**src/rtl/dmem_port_arbiter_pkg.sv**
```systemverilog
// Shared definitions for the data-memory port arbiter.
//   owner_t  : which requester owns a grant or a pending read response
//   WE_*     : BRAM byte-write-enable constants
package dmem_port_arbiter_pkg;

  typedef enum logic [1:0] {
    OWN_NONE = 2'b00,
    OWN_CORE = 2'b01,
    OWN_DMA  = 2'b10
  } owner_t;

  localparam logic [3:0] WE_NONE = 4'b0000;
  localparam logic [3:0] WE_WORD = 4'b1111;

endpackage

```
**src/rtl/rr_grant2.sv**
```systemverilog
// Two-way round-robin pick with a DMA lock override. Purely combinational.
// Ports:
//   req        : bit 0 = core request, bit 1 = DMA request
//   last_owner : requester that received the most recent grant
//   lock_ok    : DMA burst lock may still win a contended cycle
//   gnt        : one-hot (or zero) grant, same bit order as req
module rr_grant2
  import dmem_port_arbiter_pkg::*;
(
  input  logic [1:0] req,
  input  owner_t     last_owner,
  input  logic       lock_ok,
  output logic [1:0] gnt
);

  always_comb begin
    gnt = 2'b00;
    case (req)
      2'b01: gnt = 2'b01;
      2'b10: gnt = 2'b10;
      2'b11: begin
        // With no history (NONE) the core wins, so only CORE as last owner
        // hands a contended cycle to the DMA without the lock.
        if (lock_ok || (last_owner == OWN_CORE)) gnt = 2'b10;
        else                                     gnt = 2'b01;
      end
      default: gnt = 2'b00;
    endcase
  end

endmodule

```
**src/rtl/dmem_port_arbiter.sv**
```systemverilog
// Shares one single-port data BRAM between the core load/store port and a
// DMA/loader. Grants are combinational in the request cycle; read data comes
// back one cycle after the grant and is steered by a registered owner tag.
// Ports:
//   clk, rst                 : clock, async active-low reset
//   core_*                   : core request/grant/response, hold = core stall
//   dma_*                    : DMA request (with burst lock)/grant/response
//   mem_*                    : BRAM port (mem_rdata valid 1 cycle after read)
module dmem_port_arbiter
  import dmem_port_arbiter_pkg::*;
#(
  parameter int AWIDTH    = 14,
  parameter int DWIDTH    = 32,
  parameter int MAX_BURST = 4
) (
  input  logic              clk,
  input  logic              rst,

  input  logic              core_req,
  input  logic [3:0]        core_we,
  input  logic [AWIDTH-1:0] core_addr,
  input  logic [DWIDTH-1:0] core_wdata,
  output logic              core_gnt,
  output logic              core_rvalid,
  output logic [DWIDTH-1:0] core_rdata,
  output logic              hold,

  input  logic              dma_req,
  input  logic              dma_lock,
  input  logic [3:0]        dma_we,
  input  logic [AWIDTH-1:0] dma_addr,
  input  logic [DWIDTH-1:0] dma_wdata,
  output logic              dma_gnt,
  output logic              dma_rvalid,
  output logic [DWIDTH-1:0] dma_rdata,

  output logic              mem_en,
  output logic [3:0]        mem_we,
  output logic [AWIDTH-1:0] mem_addr,
  output logic [DWIDTH-1:0] mem_wdata,
  input  logic [DWIDTH-1:0] mem_rdata
);

  localparam logic [3:0] BURST_MAX = 4'(MAX_BURST);

  owner_t      last_owner;
  owner_t      rd_owner_q;
  logic        dma_gnt_q;
  logic [3:0]  burst_cnt;
  logic        rd_valid_q;

  logic        lock_ok;
  logic [1:0]  pick;
  logic        is_read;

  assign lock_ok = dma_lock & dma_gnt_q & (burst_cnt < BURST_MAX);

  rr_grant2 u_rr_grant2 (
    .req        ({dma_req, core_req}),
    .last_owner (last_owner),
    .lock_ok    (lock_ok),
    .gnt        (pick)
  );

  // Grants are masked while reset is asserted so no access leaks out during
  // the asynchronous reset window.
  assign core_gnt = rst & pick[0];
  assign dma_gnt  = rst & pick[1];
  assign hold     = core_req & ~core_gnt;

  always_comb begin
    mem_en    = core_gnt | dma_gnt;
    mem_we    = WE_NONE;
    mem_addr  = '0;
    mem_wdata = '0;
    if (core_gnt) begin
      mem_we    = core_we;
      mem_addr  = core_addr;
      mem_wdata = core_wdata;
    end else if (dma_gnt) begin
      mem_we    = dma_we;
      mem_addr  = dma_addr;
      mem_wdata = dma_wdata;
    end
  end

  assign is_read = (core_gnt && (core_we == WE_NONE)) ||
                   (dma_gnt  && (dma_we  == WE_NONE));

  always_ff @(posedge clk or negedge rst) begin
    if (!rst) begin
      last_owner <= OWN_NONE;
      dma_gnt_q  <= 1'b0;
      burst_cnt  <= 4'd0;
      rd_valid_q <= 1'b0;
      rd_owner_q <= OWN_CORE;
    end else begin
      if (core_gnt)     last_owner <= OWN_CORE;
      else if (dma_gnt) last_owner <= OWN_DMA;

      dma_gnt_q <= dma_gnt;

      if (!dma_gnt)                    burst_cnt <= 4'd0;
      else if (!dma_gnt_q)             burst_cnt <= 4'd1;
      else if (burst_cnt < BURST_MAX)  burst_cnt <= burst_cnt + 4'd1;

      rd_valid_q <= is_read;
      if (core_gnt)     rd_owner_q <= OWN_CORE;
      else if (dma_gnt) rd_owner_q <= OWN_DMA;
    end
  end

  assign core_rvalid = rd_valid_q & (rd_owner_q == OWN_CORE);
  assign dma_rvalid  = rd_valid_q & (rd_owner_q == OWN_DMA);
  assign core_rdata  = mem_rdata;
  assign dma_rdata   = mem_rdata;

endmodule

```
**config.mk**
```make
export PLATFORM = asap7
export DESIGN_NAME = dmem_port_arbiter
export DESIGN_NICKNAME = d
export VERILOG_FILES = /design/src/rtl/dmem_port_arbiter_pkg.sv /design/src/rtl/rr_grant2.sv /design/src/rtl/dmem_port_arbiter.sv
export SDC_FILE = /design/constraint.sdc
export NUM_CORES = 1
export LEC_CHECK = 0
export ABC_AREA = 1
export BUFFER_PORTS_ARGS = -buffer_cell BUFx2_ASAP7_75t_R
export CORE_ASPECT_RATIO = 1.4
export CORE_MARGIN = 1.5
export CORE_UTILIZATION = 38
export CORNER = BC
export CTS_BUF_LIST = BUFx8_ASAP7_75t_R
export DETAILED_ROUTE_END_ITERATION = 8
export PLACE_DENSITY_LB_ADDON = 0.2
export SLEW_MARGIN = 10
export SYNTH_ARGS = -nofsm -noshare
export SYNTH_HDL_FRONTEND = slang
export SYNTH_SLANG_ARGS = --single-unit
```
**constraint.sdc**
```tcl
# times in ps, capacitances in fF
create_clock -name clk -period 180 [get_ports clk]
set_input_delay 9 -clock clk [delete_from_list [all_inputs] [get_ports clk]]
set_output_delay 9 -clock clk [all_outputs]
set_load 2 [all_outputs]
```
# After elaboration in Yosys (flattened, before gate mapping)
# Cells that the tools add are included.
[word_totals]
romBits = 0
inputBits = 137
mem_bits_rw = 0
latchBits = 0
mem_count = 0
register_bits = 10
output_inout_bits = 120
[op_classes]
eq_ne = 7
shift = 0
add_sub_neg = 1
bitwise_logic = 9
order_cmp = 1
div = 0
multipliers = 0
muxes = 13
reduce_logical = 7
[op_table]
columns = ["operator", "n"]
rows = [
  ["$mux W32", 2],
  ["$mux W14", 2],
  ["$mux W4", 5],
  ["$logic_not A4 Y1", 2],
  ["$and A1 B1 Y1", 7],
  ["$eq A2 B1 Y1 const B", 3],
  ["$eq A2 B2 Y1 const B", 3],
  ["$mux W2", 3],
  ["$pmux W2 S3", 1],
  ["$add A4 B1 Y4 const B", 1],
  ["$lt A4 B3 Y1 const B", 1],
  ["$ne A3 B2 Y1 const B", 1],
  ["$logic_and A1 B1 Y1", 2],
  ["$logic_or A1 B1 Y1", 2],
  ["$reduce_bool A2 Y1", 1],
  ["$not A1 Y1", 1],
  ["$or A1 B1 Y1", 1],
]

# Depth between registers and ports, before layout
# Gate-level depths: netlist of run 1.
[depth]
ltp_word = 8
depth_mapped = 9

# Cells and area by module
# Synthesis of run 1 repeated with hierarchy kept, for this count alone.
[unflattened]
hier_cells = 298
area_unflattened_um2 = 27.789
[modules_own_cells]
columns = ["mod", "cells_each", "area_each_um2", "instances"]
rows = [
  ["dmem_port_arbiter", 286, 26.871, 1],
  ["rr_grant2", 12, 0.919, 1],
]

# Worst setup path after synthesis of run 1
# Ideal clock, no wire load.
[synth_timing]
path_kind = "register to output"
start = "register last_owner[1]"
end = "output mem_addr[0]"
arrival_ps = 156.3
stages_incl_launch_ff = 9
path_buffers = 2
required_time_ps = 171.0
slack_ps = 14.7
cell_sequence = "DFFASRHQNx1 > INVx1 > NOR2x1 > AOI21x1 > AOI21x1 > BUFx3 > BUFx4f > NAND2x1 > NAND2x2"
[synth_via]
elab_chain_cells = 7
[synth_rtl]
columns = ["element", "line", "source"]
rows = [
  ["start, declared", "dmem_port_arbiter.sv:46", "owner_t last_owner;"],
  ["start signal, assigned", "dmem_port_arbiter.sv:92", "last_owner <= OWN_NONE;"],
  ["start signal, assigned", "dmem_port_arbiter.sv:98", "if (core_gnt) last_owner <= OWN_CORE;"],
  ["start signal, assigned", "dmem_port_arbiter.sv:99", "else if (dma_gnt) last_owner <= OWN_DMA;"],
  ["$eq A2 B1 Y1 (*)", "rr_grant2.sv:24", "if (lock_ok || (last_owner == OWN_CORE)) gnt = 2'b10;"],
  ["$logic_or A1 B1 Y1 (*)", "rr_grant2.sv:24", ""],
  ["$mux W2 (*)", "rr_grant2.sv:24", ""],
  ["$pmux W2 S3 (*)", "rr_grant2.sv:18", "case (req)"],
  ["$and A1 B1 Y1", "dmem_port_arbiter.sv:68", "assign dma_gnt = rst & pick[1];"],
  ["$mux W14", "dmem_port_arbiter.sv:80", "end else if (dma_gnt) begin"],
  ["$mux W14 (*)", "dmem_port_arbiter.sv:76", "if (core_gnt) begin"],
  ["end, declared", "dmem_port_arbiter.sv:39", "output logic [AWIDTH-1:0] mem_addr,"],
]
# Every way passes the cells marked *; elsewhere a longest branch is shown, timed or not.

# Worst setup path in the final report of run 1
[layout_timing]
start = "register dma_gnt_q"
end = "output mem_addr[13]"
[layout_via]
elab_chain_cells = 8
[layout_rtl]
columns = ["element", "line", "source"]
rows = [
  ["start, declared", "dmem_port_arbiter.sv:48", "logic dma_gnt_q;"],
  ["start signal, assigned", "dmem_port_arbiter.sv:101", "dma_gnt_q <= dma_gnt;"],
  ["$and A1 B1 Y1 (*) (2 in a row)", "dmem_port_arbiter.sv:56", "assign lock_ok = dma_lock & dma_gnt_q & (burst_cnt < BURST_MAX);"],
  ["$logic_or A1 B1 Y1 (*)", "rr_grant2.sv:24", ""],
  ["$mux W2 (*)", "rr_grant2.sv:24", ""],
  ["$pmux W2 S3 (*)", "rr_grant2.sv:18", ""],
  ["$and A1 B1 Y1", "dmem_port_arbiter.sv:68", ""],
  ["$mux W14", "dmem_port_arbiter.sv:80", ""],
  ["$mux W14 (*)", "dmem_port_arbiter.sv:76", ""],
]
# Marked as above.

==> key figures, run 1 <==
STA
  – RSZ-0062 raised after global routing: yes
  – Final cycle utilization of the critical path: 119%
  – Final setup vio count: 53
  – Fin Clk Skew: 0.575 ps
  – Worst Tran Pin Value: 46.0 ps
  – Slew Limit Fails: 0
  – Final hold slack: 1.50 ps
  – Final min period: 214 ps
  – Slew HR: 85.6%
  – Final Hold Fails: 0
  – Fmax: 4670 MHz
  – Setup TNS: -1619 ps
  – Final Worst Setup Slack: -34.3 ps

Synthesis
  – Ys flop type: DFFASRHQNx1
  – Netlist cell types: 21
  – Post-Syn Area: 30.4 µm²
  – Ys async rst share: 100%
  – Avg Inst Size Synth: 0.107 µm²
  – Post-synthesis sequential area ratio: 11.2%
  – Synth Instances: 283
  – YS warnings: 1
  – Flops & latches, synth: 9

Critical path
  – CP Cell Sequence: BUFx3 -> NOR2x2 -> AOI21x1 -> AOI21x1 -> BUFx6f -> BUFx12f -> NAND2x1 -> NAND2x1 -> BUFx3
  – Setup Crit Path Kind: reg -> out
  – Crit-path max cell delay: 47 ps
  – Worst Path Max Fanout: 7
  – CP required: 171 ps
  – CP top delay family: buffers and inverters
  – Critical Path Start Type: register
  – Crit path max-delay cell type: DFFASRHQNx1
  – CP arrival: 205 ps
  – Buf/Inv on CP: 4
  – Crit. End Element: primary output

Power and ir drop
  – P per Cell Area: 10800 nW/µm²
  – Worst VDD drop: 0.00426 V
  – Static leakage power: 36.6 nW

Detailed routing
  – Drt pass-1 iters: 2
  – Via-to-Cell Ratio: 5.33
  – DRC: 0
  – Via count: 2640
  – Avg WL per Cell: 1.80 µm
  – Final wirelength: 892 µm
  – Initial detailed-routing violation count: 37
  – Post-route ant nets: 0

Cells and area
  – Multi-input logic area: 23.1 µm²
  – Register area: 3.41 µm²
  – Final cell count without fillers: 495
  – Fill count: 416
  – Ant. Diodes: 0
  – Final Util: 63.1%
  – Nets: 557
  – Share of cells above drive strength 1: 76.6%
  – Synth-to-Final Area Change: 59.7%

Clock tree
  – H-Tree Depth: 1
  – Clk sinks: 9
  – Total CTS buffers: 3
  – CTS tree: built
  – Root Buffer: BUFx8
  – Clock-pin slew on the worst setup and hold paths: 8 ps
  – Bufs on Longest Clock Path: 2
  – Worst-skew pair later-pin latency: 32 ps

GRT
  – First-pass GRT wire length: 1290 µm
  – Largest net degree at the start of global routing: 28
  – Grt ovf: 0
  – Vias in the first global route: 2699
  – GRT Util Overall: 7.05%

Placement
  – GPL Wtd Cong: 0.550
  – # placed instances: 465
  – Worst slack at placement: -3.38 ps
  – Hpwl dp: 721 µm
  – Port Buffers: 160

Floorplan
  – Die footprint: 143 µm²
  – Core area: 77.0 µm²
  – Number of cell rows: 38
  – Die height: 13.6 µm
  – Initial Util: 39.5%
  – Die W: 10.6 µm
  – Io pins: 257

Hold path
  – Hold crit path type: in -> reg

Run
  – # Max-Cap Violations: 0

Outcome
  – Outcome: finished with violations
  – Failing checks: setup timing
==> placed cells by master, fill, tap and decap left out, types with 3 or more instances in the layout <==
cell / instances
BUFx2: 124
NAND2x2: 106
NAND2x1: 52
BUFx3: 51
BUFx6f: 16
INVx1: 10
DFFASRHQNx1: 9
TIEHIx1: 9
BUFx12f: 8
AOI21x1: 4
NOR2x1: 4
OAI21x1: 3
NOR3x1: 3
BUFx8: 3
==> synth_stat cells, types with 2 or more instances <==
master       number  area share (%)
AND2x2            2            0.58
AND3x1            2            0.58
AO21x2            2            0.67
AOI21x1           4             1.5
BUFx12f           6             5.2
BUFx2            64              15
BUFx4f            4             1.5
BUFx6f            2            0.96
DFFASRHQNx1       9              11
INVx1            10             1.4
NAND2x1         114              33
NAND2x2          44              21
NOR2x1            6             1.7
NOR3x1            3             1.6
OAI21x1           3             1.2
OR3x1             2            0.58
XOR2x2            2             1.1
==> sequential cells by signal, summed over array words and instances, names as in the netlist <==
register    cells
burst_cnt       4
dma_gnt_q       1
last_owner      2
rd_owner_q      1
rd_valid_q      1
==> final timing paths <==
check | start | endpoint | slack (ps) | cells past startpoint
max | dma_gnt_q | mem_addr[13] | -34 | 9
min | dma_we[3] | rd_valid_q | 2 | 4
max reg2reg | burst_cnt[2] | last_owner[0] | 0.4 | 8
min reg2reg | rd_owner_q[0] | rd_owner_q[0] | 54 | 2
max in group asynchronous | rst | rd_owner_q[0] | 146 | 4
min in group asynchronous | rst | last_owner[0] | 9 | 4
==> worst min-delay path, stage by stage <==
cell	delay [ps]
BUFx2	13
NOR2x1	9
NAND2x1	8
NAND2x1	5
==> cells by family (layout without fill, tap and decap cells) <==
group,after synthesis,in the layout,share of synthesized area (%)
compound gates,10,10,3.69
flops,9,9,11.2
xor+xnor,2,2,1.05
simple gates,173,173,58.9
other cells,1,9,0.144
buf+inv,88,216,25.0
==> routing by layer <==
layer	GRT usage, %	part of all wire, %	routed length, µm
M2	11.3	27	244
M3	13.3	44	392
M4	5.20	16	141
M5	5.09	12	109
M6	0.393	0.45	4
M7	0	0	0
==> area by class of cell <==
class | instances | area share (%)
tie cells | 9 | 0.810
inverters | 11 | 1.05
flip-flops and latches | 9 | 7.02
clock buffers | 3 | 1.08
well taps | 76 | 4.56
clock inverters | 1 | 0.120
multi-input cells | 185 | 47.5
repair buffers | 201 | 37.8
==> metrics by stage <==
stage	area, µm²	total power (W)
after global placement	39.2	0.000321
after detailed placement	39.2	0.000322
after floorplan	30.8	0.000264
after global routing	48.6	0.000541
after CTS	44.6	0.000481
final	48.6	0.000523
==> power by group <==
group | switching [W] | internal, W
Sequential | 0.00000354 | 0.0000554
Combinational | 0.000176 | 0.000180
Clock | 0.0000306 | 0.0000768
Total | 0.000210 | 0.000312
==> repair_timing <==
action,4_1_cts,5_1_grt
setup endpoints to repair,53,53
hold buffers,3,0
endpoints found under the hold margin,9,0
gates cloned,7,3
resized for setup,72,85
pin swaps,2,15
setup buffers,7,6
(Power assumes the default switching activity.)
==> run 2: changes to the inputs <==
==> constraint.sdc (replaced) <==
# times in ps, capacitances in fF
create_clock -name clk -period 240 [get_ports clk]
set_input_delay 12 -clock clk [delete_from_list [all_inputs] [get_ports clk]]
set_output_delay 12 -clock clk [all_outputs]
set_load 2 [all_outputs]
==> run 2 against run 1 <==
Net effect: worst hold slack gained 1.6 ps; non-clock buffer count shrank 29; the flow now finishes without violations; sequential power shrank 24%; largest cell class unchanged; critical path type unchanged; largest power group unchanged; clock skew grew 0.14 ps; cell count shrank 5.9%; power shrank 40%.
==> key figures, run 2 (synthesis gave the netlist of run 1 again) <==
STA
  – Final min period: 235 ps
  – Final setup vio count: 0 (-100%)
  – Fmax: 4260 MHz
  – Final Worst Setup Slack: 5.37 ps (+39.6 ps)
  – Worst Tran Pin Value: 76.0 ps (+30.0 ps)
  – Fin Clk Skew: 0.712 ps (+0.137 ps)
  – Setup TNS: 0 ps (+1619 ps)
  – Slew Limit Fails: 0 (unchanged)
  – Final Hold Fails: 0 (unchanged)
  – Final cycle utilization of the critical path: 97.8%
  – Slew HR: 76.3% (-9.4 points)
  – RSZ-0062 raised after global routing: no

Clock tree
  – Bufs on Longest Clock Path: 2 (unchanged)
  – CTS tree: built
  – Clk sinks: 9 (unchanged)
  – Root Buffer: BUFx8
  – H-Tree Depth: 1 (unchanged)
  – Total CTS buffers: 3 (unchanged)
  – Clock-pin slew on the worst setup and hold paths: 8 ps (about the same)
  – Worst-skew pair later-pin latency: 32 ps (about the same)

Run
  – # Max-Cap Violations: 0 (unchanged)

Detailed routing
  – Drt pass-1 iters: 2 (unchanged)
  – Post-route ant nets: 0 (unchanged)
  – Via-to-Cell Ratio: 5.18 (-2.9%)
  – Avg WL per Cell: 1.70 µm (-5.4%)
  – Initial detailed-routing violation count: 30 (-19%)
  – DRC: 0 (unchanged)
  – Via count: 2413 (-8.6%)
  – Final wirelength: 794 µm (-11%)

Cells and area
  – Most common cell after layout, fill and taps aside: BUFx2
  – Ant. Diodes: 0 (unchanged)
  – Share of cells above drive strength 1: 58.2% (-18 points)
  – Max reg flops: 4 (unchanged)
  – Top reg by flops: burst_cnt
  – Most frequent cells in the layout: 162 x BUFx2, 114 x NAND2x1, 44 x NAND2x2
  – Largest registers: burst_cnt: 4 flops, last_owner: 2 flops
  – Nets: 528 (-5.2%)
  – Synth-to-Final Area Change: 29.5%

Power and ir drop
  – Sw frac: 40.6% (+0.38 points)
  – P per Cell Area: 8010 nW/µm² (-26%)
  – NetSw: 0.000128 W (-39%)
  – Worst VDD drop: 0.00253 V (-41%)
  – Clock power share: 25.5% (+5.0 points)
  – Static leakage power: 25.5 nW (-30%)
  – Seq pwr share: 14.2% (+2.9 points)
  – Power share of the combinational group: 60.3% (-7.9 points)
  – P_int: 0.000187 W (-40%)

GRT
  – GRT Util Overall: 6.61% (-0.44 points)
  – Grt ovf: 0 (unchanged)
  – First-pass GRT wire length: 1210 µm (-5.9%)
  – Vias in the first global route: 2464 (-8.7%)
  – Largest net degree at the start of global routing: 36 (+29%)

Critical path
  – Crit. End Element: primary output
  – Critical Path Source: last_owner[1]
  – Top cell by count, worst path: NAND2x1
  – Crit path max-delay cell type: DFFASRHQNx1
  – R2r worst-path depth: 6 (-2)
  – Reg-to-Reg Start: last_owner[1]
  – R2r endpoint: burst_cnt[0]
  – CP arrival: 223 ps (+17 ps)
  – CP required: 228 ps (+57 ps)
  – Crit-path max cell delay: 50 ps (+3 ps)
  – Buf/Inv on CP: 2 (-2)
  – Worst Path Max Fanout: 35 (+28)
  – Critical Path Start Type: register
  – Setup Crit Path Kind: reg -> out
  – FF-to-FF setup slack: 72 ps (+72 ps)
  – CP top delay family: flip-flops
  – CP Cell Sequence: NAND2x1 -> OAI21x1 -> AOI21x1 -> BUFx10 -> NAND2x1 -> NAND2x2 -> BUFx2

Placement
  – Hpwl dp: 698 µm (-3.2%)
  – GPL Wtd Cong: 0.558 (+1.4%)
  – Worst slack at placement: 39.8 ps (+43.1 ps)
  – Port Buffers: 160 (unchanged)

Hold path
  – Worst hold stages: 4 (unchanged)
  – HP Start: dma_we[3]
  – WHS Endpoint: rd_valid_q
  – Hold crit path type: in -> reg

Floorplan
  – Die W: 10.6 µm (unchanged)
  – Core area: 77.0 µm² (unchanged)
  – Die height: 13.6 µm (unchanged)
  – Die footprint: 143 µm² (unchanged)
  – Number of cell rows: 38 (unchanged)
  – Io pins: 257 (unchanged)
  – Initial Util: 39.5% (unchanged)

Outcome
  – Outcome: complete, no violations
==> run 2: final cells by class <==
cell class,instances,area (µm²)
clock buffers,3,0.525
multi-input cells,185,19.4
clock inverters,1,0.0437
repair buffers,172,12.9
well taps,76,2.22
tie cells,9,0.394
fillers,471,37.6
inverters,11,0.510
flip-flops and latches,9,3.41
==> run 2: timing repair <==
action,4_1_cts,5_1_grt
resized for setup,0,2
hold buffers,2,0
setup buffers,0,6
hold endpoints to repair,9,0
endpoints found under the setup margin,0,36
==> run 2: metal layers <==
metal | track usage [%] | routed length (µm) | vias to the layer above
M1 | - | - | 981
M7 | 0 | 0 | -
M5 | 5.61 | 108 | 18
M4 | 5.65 | 147 | 151
M3 | 11.0 | 302 | 189
M2 | 10.9 | 231 | 1074
M6 | 0.393 | 4 | 0
==> run 2: worst max-delay path by stage <==
stage / cells past startpoint / slack, ps / to
2_1_floorplan: 8 / 72 / mem_addr[0]
3_3_place_gp: 8 / 41 / mem_wdata[27]
5_1_grt: 8 / 1 / mem_addr[2]
3_5_place_dp: 8 / 40 / mem_wdata[27]
6_report: 7 / 5 / mem_wdata[27]
4_1_cts: 8 / 5 / mem_wdata[27]
==> run 2: worst register-to-register path: stages, from the launching register on <==
cell and delay (ps):
DFFASRHQNx1 50, INVx1 14, NOR2x1 11, AOI21x1 9, AOI21x1 13, BUFx6f 27
OA21x2 30
==> run 2: per-stage QoR <==
step	hold WS [ps]	area [µm²]	power, W	utilization, %	instances
floorplan	-13.8	30.8	0.000198	-	291
global placement	16.8	38.1	0.000232	49.5	454
detailed placement	16.8	38.1	0.000233	49.5	454
CTS	2.71	38.8	0.000315	50.4	460
global route	3.91	39.4	0.000329	51.1	466
finish	3.12	39.4	0.000316	51.1	466
==> run 2: power by group through the flow <==
| stage | Sequential, W | Combinational (W) | Clock, W |
|---|---|---|---|
| 4_1_cts | 0.0000458 | 0.000188 | 0.0000812 |
| 6_report | 0.0000448 | 0.000190 | 0.0000804 |
| 3_3_place_gp | 0.0000463 | 0.000186 | 0 |
| 2_1_floorplan | 0.0000449 | 0.000153 | 0 |
| 3_5_place_dp | 0.0000464 | 0.000187 | 0 |
| 5_1_grt | 0.0000450 | 0.000200 | 0.0000839 |
==> run 3: changes to the inputs <==
--- a/config.mk
+++ b/config.mk
@@ -12,8 +12,9 @@
 export CORE_UTILIZATION = 38
 export CORNER = BC
 export CTS_BUF_LIST = BUFx8_ASAP7_75t_R
+export CTS_CLUSTER_DIAMETER = 5
 export DETAILED_ROUTE_END_ITERATION = 8
-export PLACE_DENSITY_LB_ADDON = 0.2
+export PLACE_DENSITY = 0.89
 export SLEW_MARGIN = 10
 export SYNTH_ARGS = -nofsm -noshare
 export SYNTH_HDL_FRONTEND = slang
==> run 3 against run 2 <==
Net effect: global-route usage up 0.094 points; wire length up 3.3%; sequential share of layout area about the same; register-to-register slack worse by 3 ps; worst hold slack worse by 0.34 ps; die area unchanged; count of clock-buffer cells in the layout unchanged; clock power down 0.6%; clock skew up 0.24 ps; critical path type unchanged; largest cell class unchanged; largest power group unchanged.
==> key figures, run 3 (synthesis gave the netlist of run 1 again) <==
Outcome
  – Outcome: complete, no violations

Detailed routing
  – DRC: 0 (unchanged)
  – Post-route ant nets: 0 (unchanged)
  – Drt pass-1 iters: 2 (unchanged)
  – Via count: 2470 (+2.4%)
  – Avg WL per Cell: 1.77 µm (+3.7%)
  – Final wirelength: 820 µm (+3.3%)
  – Via-to-Cell Ratio: 5.32 (+2.8%)
  – Initial detailed-routing violation count: 13 (-57%)

Critical path
  – Crit path max-delay cell type: DFFASRHQNx1
  – CP Cell Sequence: BUFx3 -> NAND2x1 -> OAI21x1 -> AOI21x1 -> BUFx6f -> NAND2x1 -> NAND2x2 -> BUFx2
  – CP arrival: 219 ps (-4 ps)
  – Top cell by count, worst path: NAND2x1
  – Setup Crit Path Kind: reg -> out
  – Critical Path Start Type: register
  – CP required: 228 ps (about the same)
  – Crit-path max cell delay: 45 ps (-5 ps)
  – Worst Path Max Fanout: 26 (-26%)
  – Crit. End Element: primary output

STA
  – Fmax: 4330 MHz (+1.5%)
  – Setup TNS: 0 ps (unchanged)
  – Fin Clk Skew: 0.948 ps (+0.236 ps)
  – Final cycle utilization of the critical path: 96.3% (-1.5 points)
  – Final hold slack: 2.78 ps (-0.341 ps)
  – Final Hold Fails: 0 (unchanged)
  – RSZ-0062 raised after global routing: no
  – Slew Limit Fails: 0 (unchanged)
  – Final Worst Setup Slack: 8.88 ps (+3.51 ps)
  – Slew HR: 82.2% (+6.0 points)
  – Worst Tran Pin Value: 56.9 ps (-19.1 ps)
  – Final setup vio count: 0 (unchanged)
  – Final min period: 231 ps (-3.51 ps)

Run
  – # Max-Cap Violations: 0 (unchanged)

Placement
  – GPL Wtd Cong: 0.585 (+4.9%)
  – Port Buffers: 160 (unchanged)
  – Worst slack at placement: 39.5 ps (-0.254 ps)
  – Hpwl dp: 745 µm (+6.7%)
  – # placed instances: 456 (+0.44%)

Clock tree
  – Root Buffer: BUFx8
  – Clock-pin slew on the worst setup and hold paths: 8 ps (about the same)
  – Worst-skew pair later-pin latency: 32 ps (about the same)
  – Bufs on Longest Clock Path: 2 (unchanged)
  – Clk sinks: 9 (unchanged)
  – H-Tree Depth: 1 (unchanged)
  – Total CTS buffers: 3 (unchanged)
  – CTS tree: built

Cells and area
  – Synth-to-Final Area Change: 28.9%
  – Top reg by flops: burst_cnt
  – Ant. Diodes: 0 (unchanged)
  – Final cell count without fillers: 464 (-0.43%)
  – Fill count: 403 (-14%)
  – Most common cell after layout, fill and taps aside: BUFx2
  – Share of cells above drive strength 1: 58.0% (-0.22 points)
  – Nets: 526 (-0.38%)
  – Largest registers: burst_cnt: 4 flops, last_owner: 2 flops
  – Final Util: 50.9% (-0.23 points)
  – Most frequent cells in the layout: 162 x BUFx2, 114 x NAND2x1, 44 x NAND2x2
  – Max reg flops: 4 (unchanged)

Power and ir drop
  – Seq pwr share: 14.1% (about the same)
  – Clock power share: 25.2% (-0.3 points)
  – P per Cell Area: 8070 nW/µm² (+0.74%)
  – Sw frac: 40.7% (+0.13 points)
  – Static leakage power: 25.2 nW (-1.0%)
  – Worst VDD drop: 0.00297 V (+17%)
  – Power share of the combinational group: 60.7% (+0.4 points)
  – NetSw: 0.000129 W (+0.61%)
  – P_int: 0.000188 W (about the same)

GRT
  – Largest net degree at the start of global routing: 30 (-17%)
  – Grt ovf: 0 (unchanged)
  – Vias in the first global route: 2593 (+5.2%)
  – GRT Util Overall: 6.70% (+0.094 points)
  – First-pass GRT wire length: 1240 µm (+2.4%)

Hold path
  – Hold crit path type: in -> reg

Floorplan
  – Die footprint: 143 µm² (unchanged)
  – Die W: 10.6 µm (unchanged)
  – Die height: 13.6 µm (unchanged)
  – Core area: 77.0 µm² (unchanged)
  – Io pins: 257 (unchanged)
  – Number of cell rows: 38 (unchanged)
  – Initial Util: 39.5% (unchanged)
-- run 3: cell types whose count changed in the layout (fill, tap and decap cells not counted), sizes merged --
cell / previous run / this run
BUF: 175 / 173
-- run 3: path summary, 6_finish.rpt --
check	startpoint	to	depth (start not counted)	slack (ps)
setup / recovery	last_owner[1]	mem_addr[2]	8	9
hold / removal	dma_we[3]	rd_valid_q	4	3
setup reg to reg	last_owner[1]	rd_valid_q	7	69
hold reg to reg	burst_cnt[3]	burst_cnt[3]	1	50
max in group asynchronous	rst	rd_owner_q[0]	3	210
min in group asynchronous	rst	last_owner[0]	3	7
-- run 3: worst max-delay path, delay by kind of cell, from the launching register on --
family          cells  cell delay [ps]
compound gates      2               29
buf+inv             3               62
flops               1               45
simple gates        3               39
-- run 3: layer usage --
metal	share of wire (%)	global-route usage (%)	routed length (µm)	vias up
M3	41	12.3	336	201
M1	-	-	-	977
M7	0	0	0	-
M5	12	4.59	95	15
M4	17	4.69	138	156
M6	0.61	0.436	5	2
M2	30	11.5	244	1119
-- run 3: power by group through the flow --
| stage | registers [W] | logic [W] | clock network, W |
|---|---|---|---|
| final | 0.0000446 | 0.000192 | 0.0000799 |
| after global routing | 0.0000449 | 0.000201 | 0.0000833 |
| after CTS | 0.0000451 | 0.000191 | 0.0000805 |
| after detailed placement | 0.0000458 | 0.000190 | 0 |
| after global placement | 0.0000456 | 0.000187 | 0 |
| after floorplan | 0.0000449 | 0.000153 | 0 |
-- run 3: what timing repair did --
action	CTS	global route
setup endpoints to repair	0	29
setup buffers	0	2
hold endpoints to repair	9	0
gates resized for setup	0	0
hold buffers	2	0
-- run 3: metrics by stage --
step	total power (W)	cell area, µm²
6_report	0.000317	39.2
5_1_grt	0.000329	39.2
4_1_cts	0.000317	39.0
3_5_place_dp	0.000235	38.3
3_3_place_gp	0.000233	38.3
2_1_floorplan	0.000198	30.8
-- run 3: final cells by class --
cell class / instances / area (µm²) / area share, %
tap: 76 / 2.22 / 5.65
clock inverter: 1 / 0.0437 / 0.112
clock buffer: 3 / 0.525 / 1.34
multi-input combinational: 185 / 19.4 / 49.4
tie: 9 / 0.394 / 1.00
sequential: 9 / 3.41 / 8.70
timing repair buffer: 170 / 12.7 / 32.5
inverter: 11 / 0.510 / 1.30
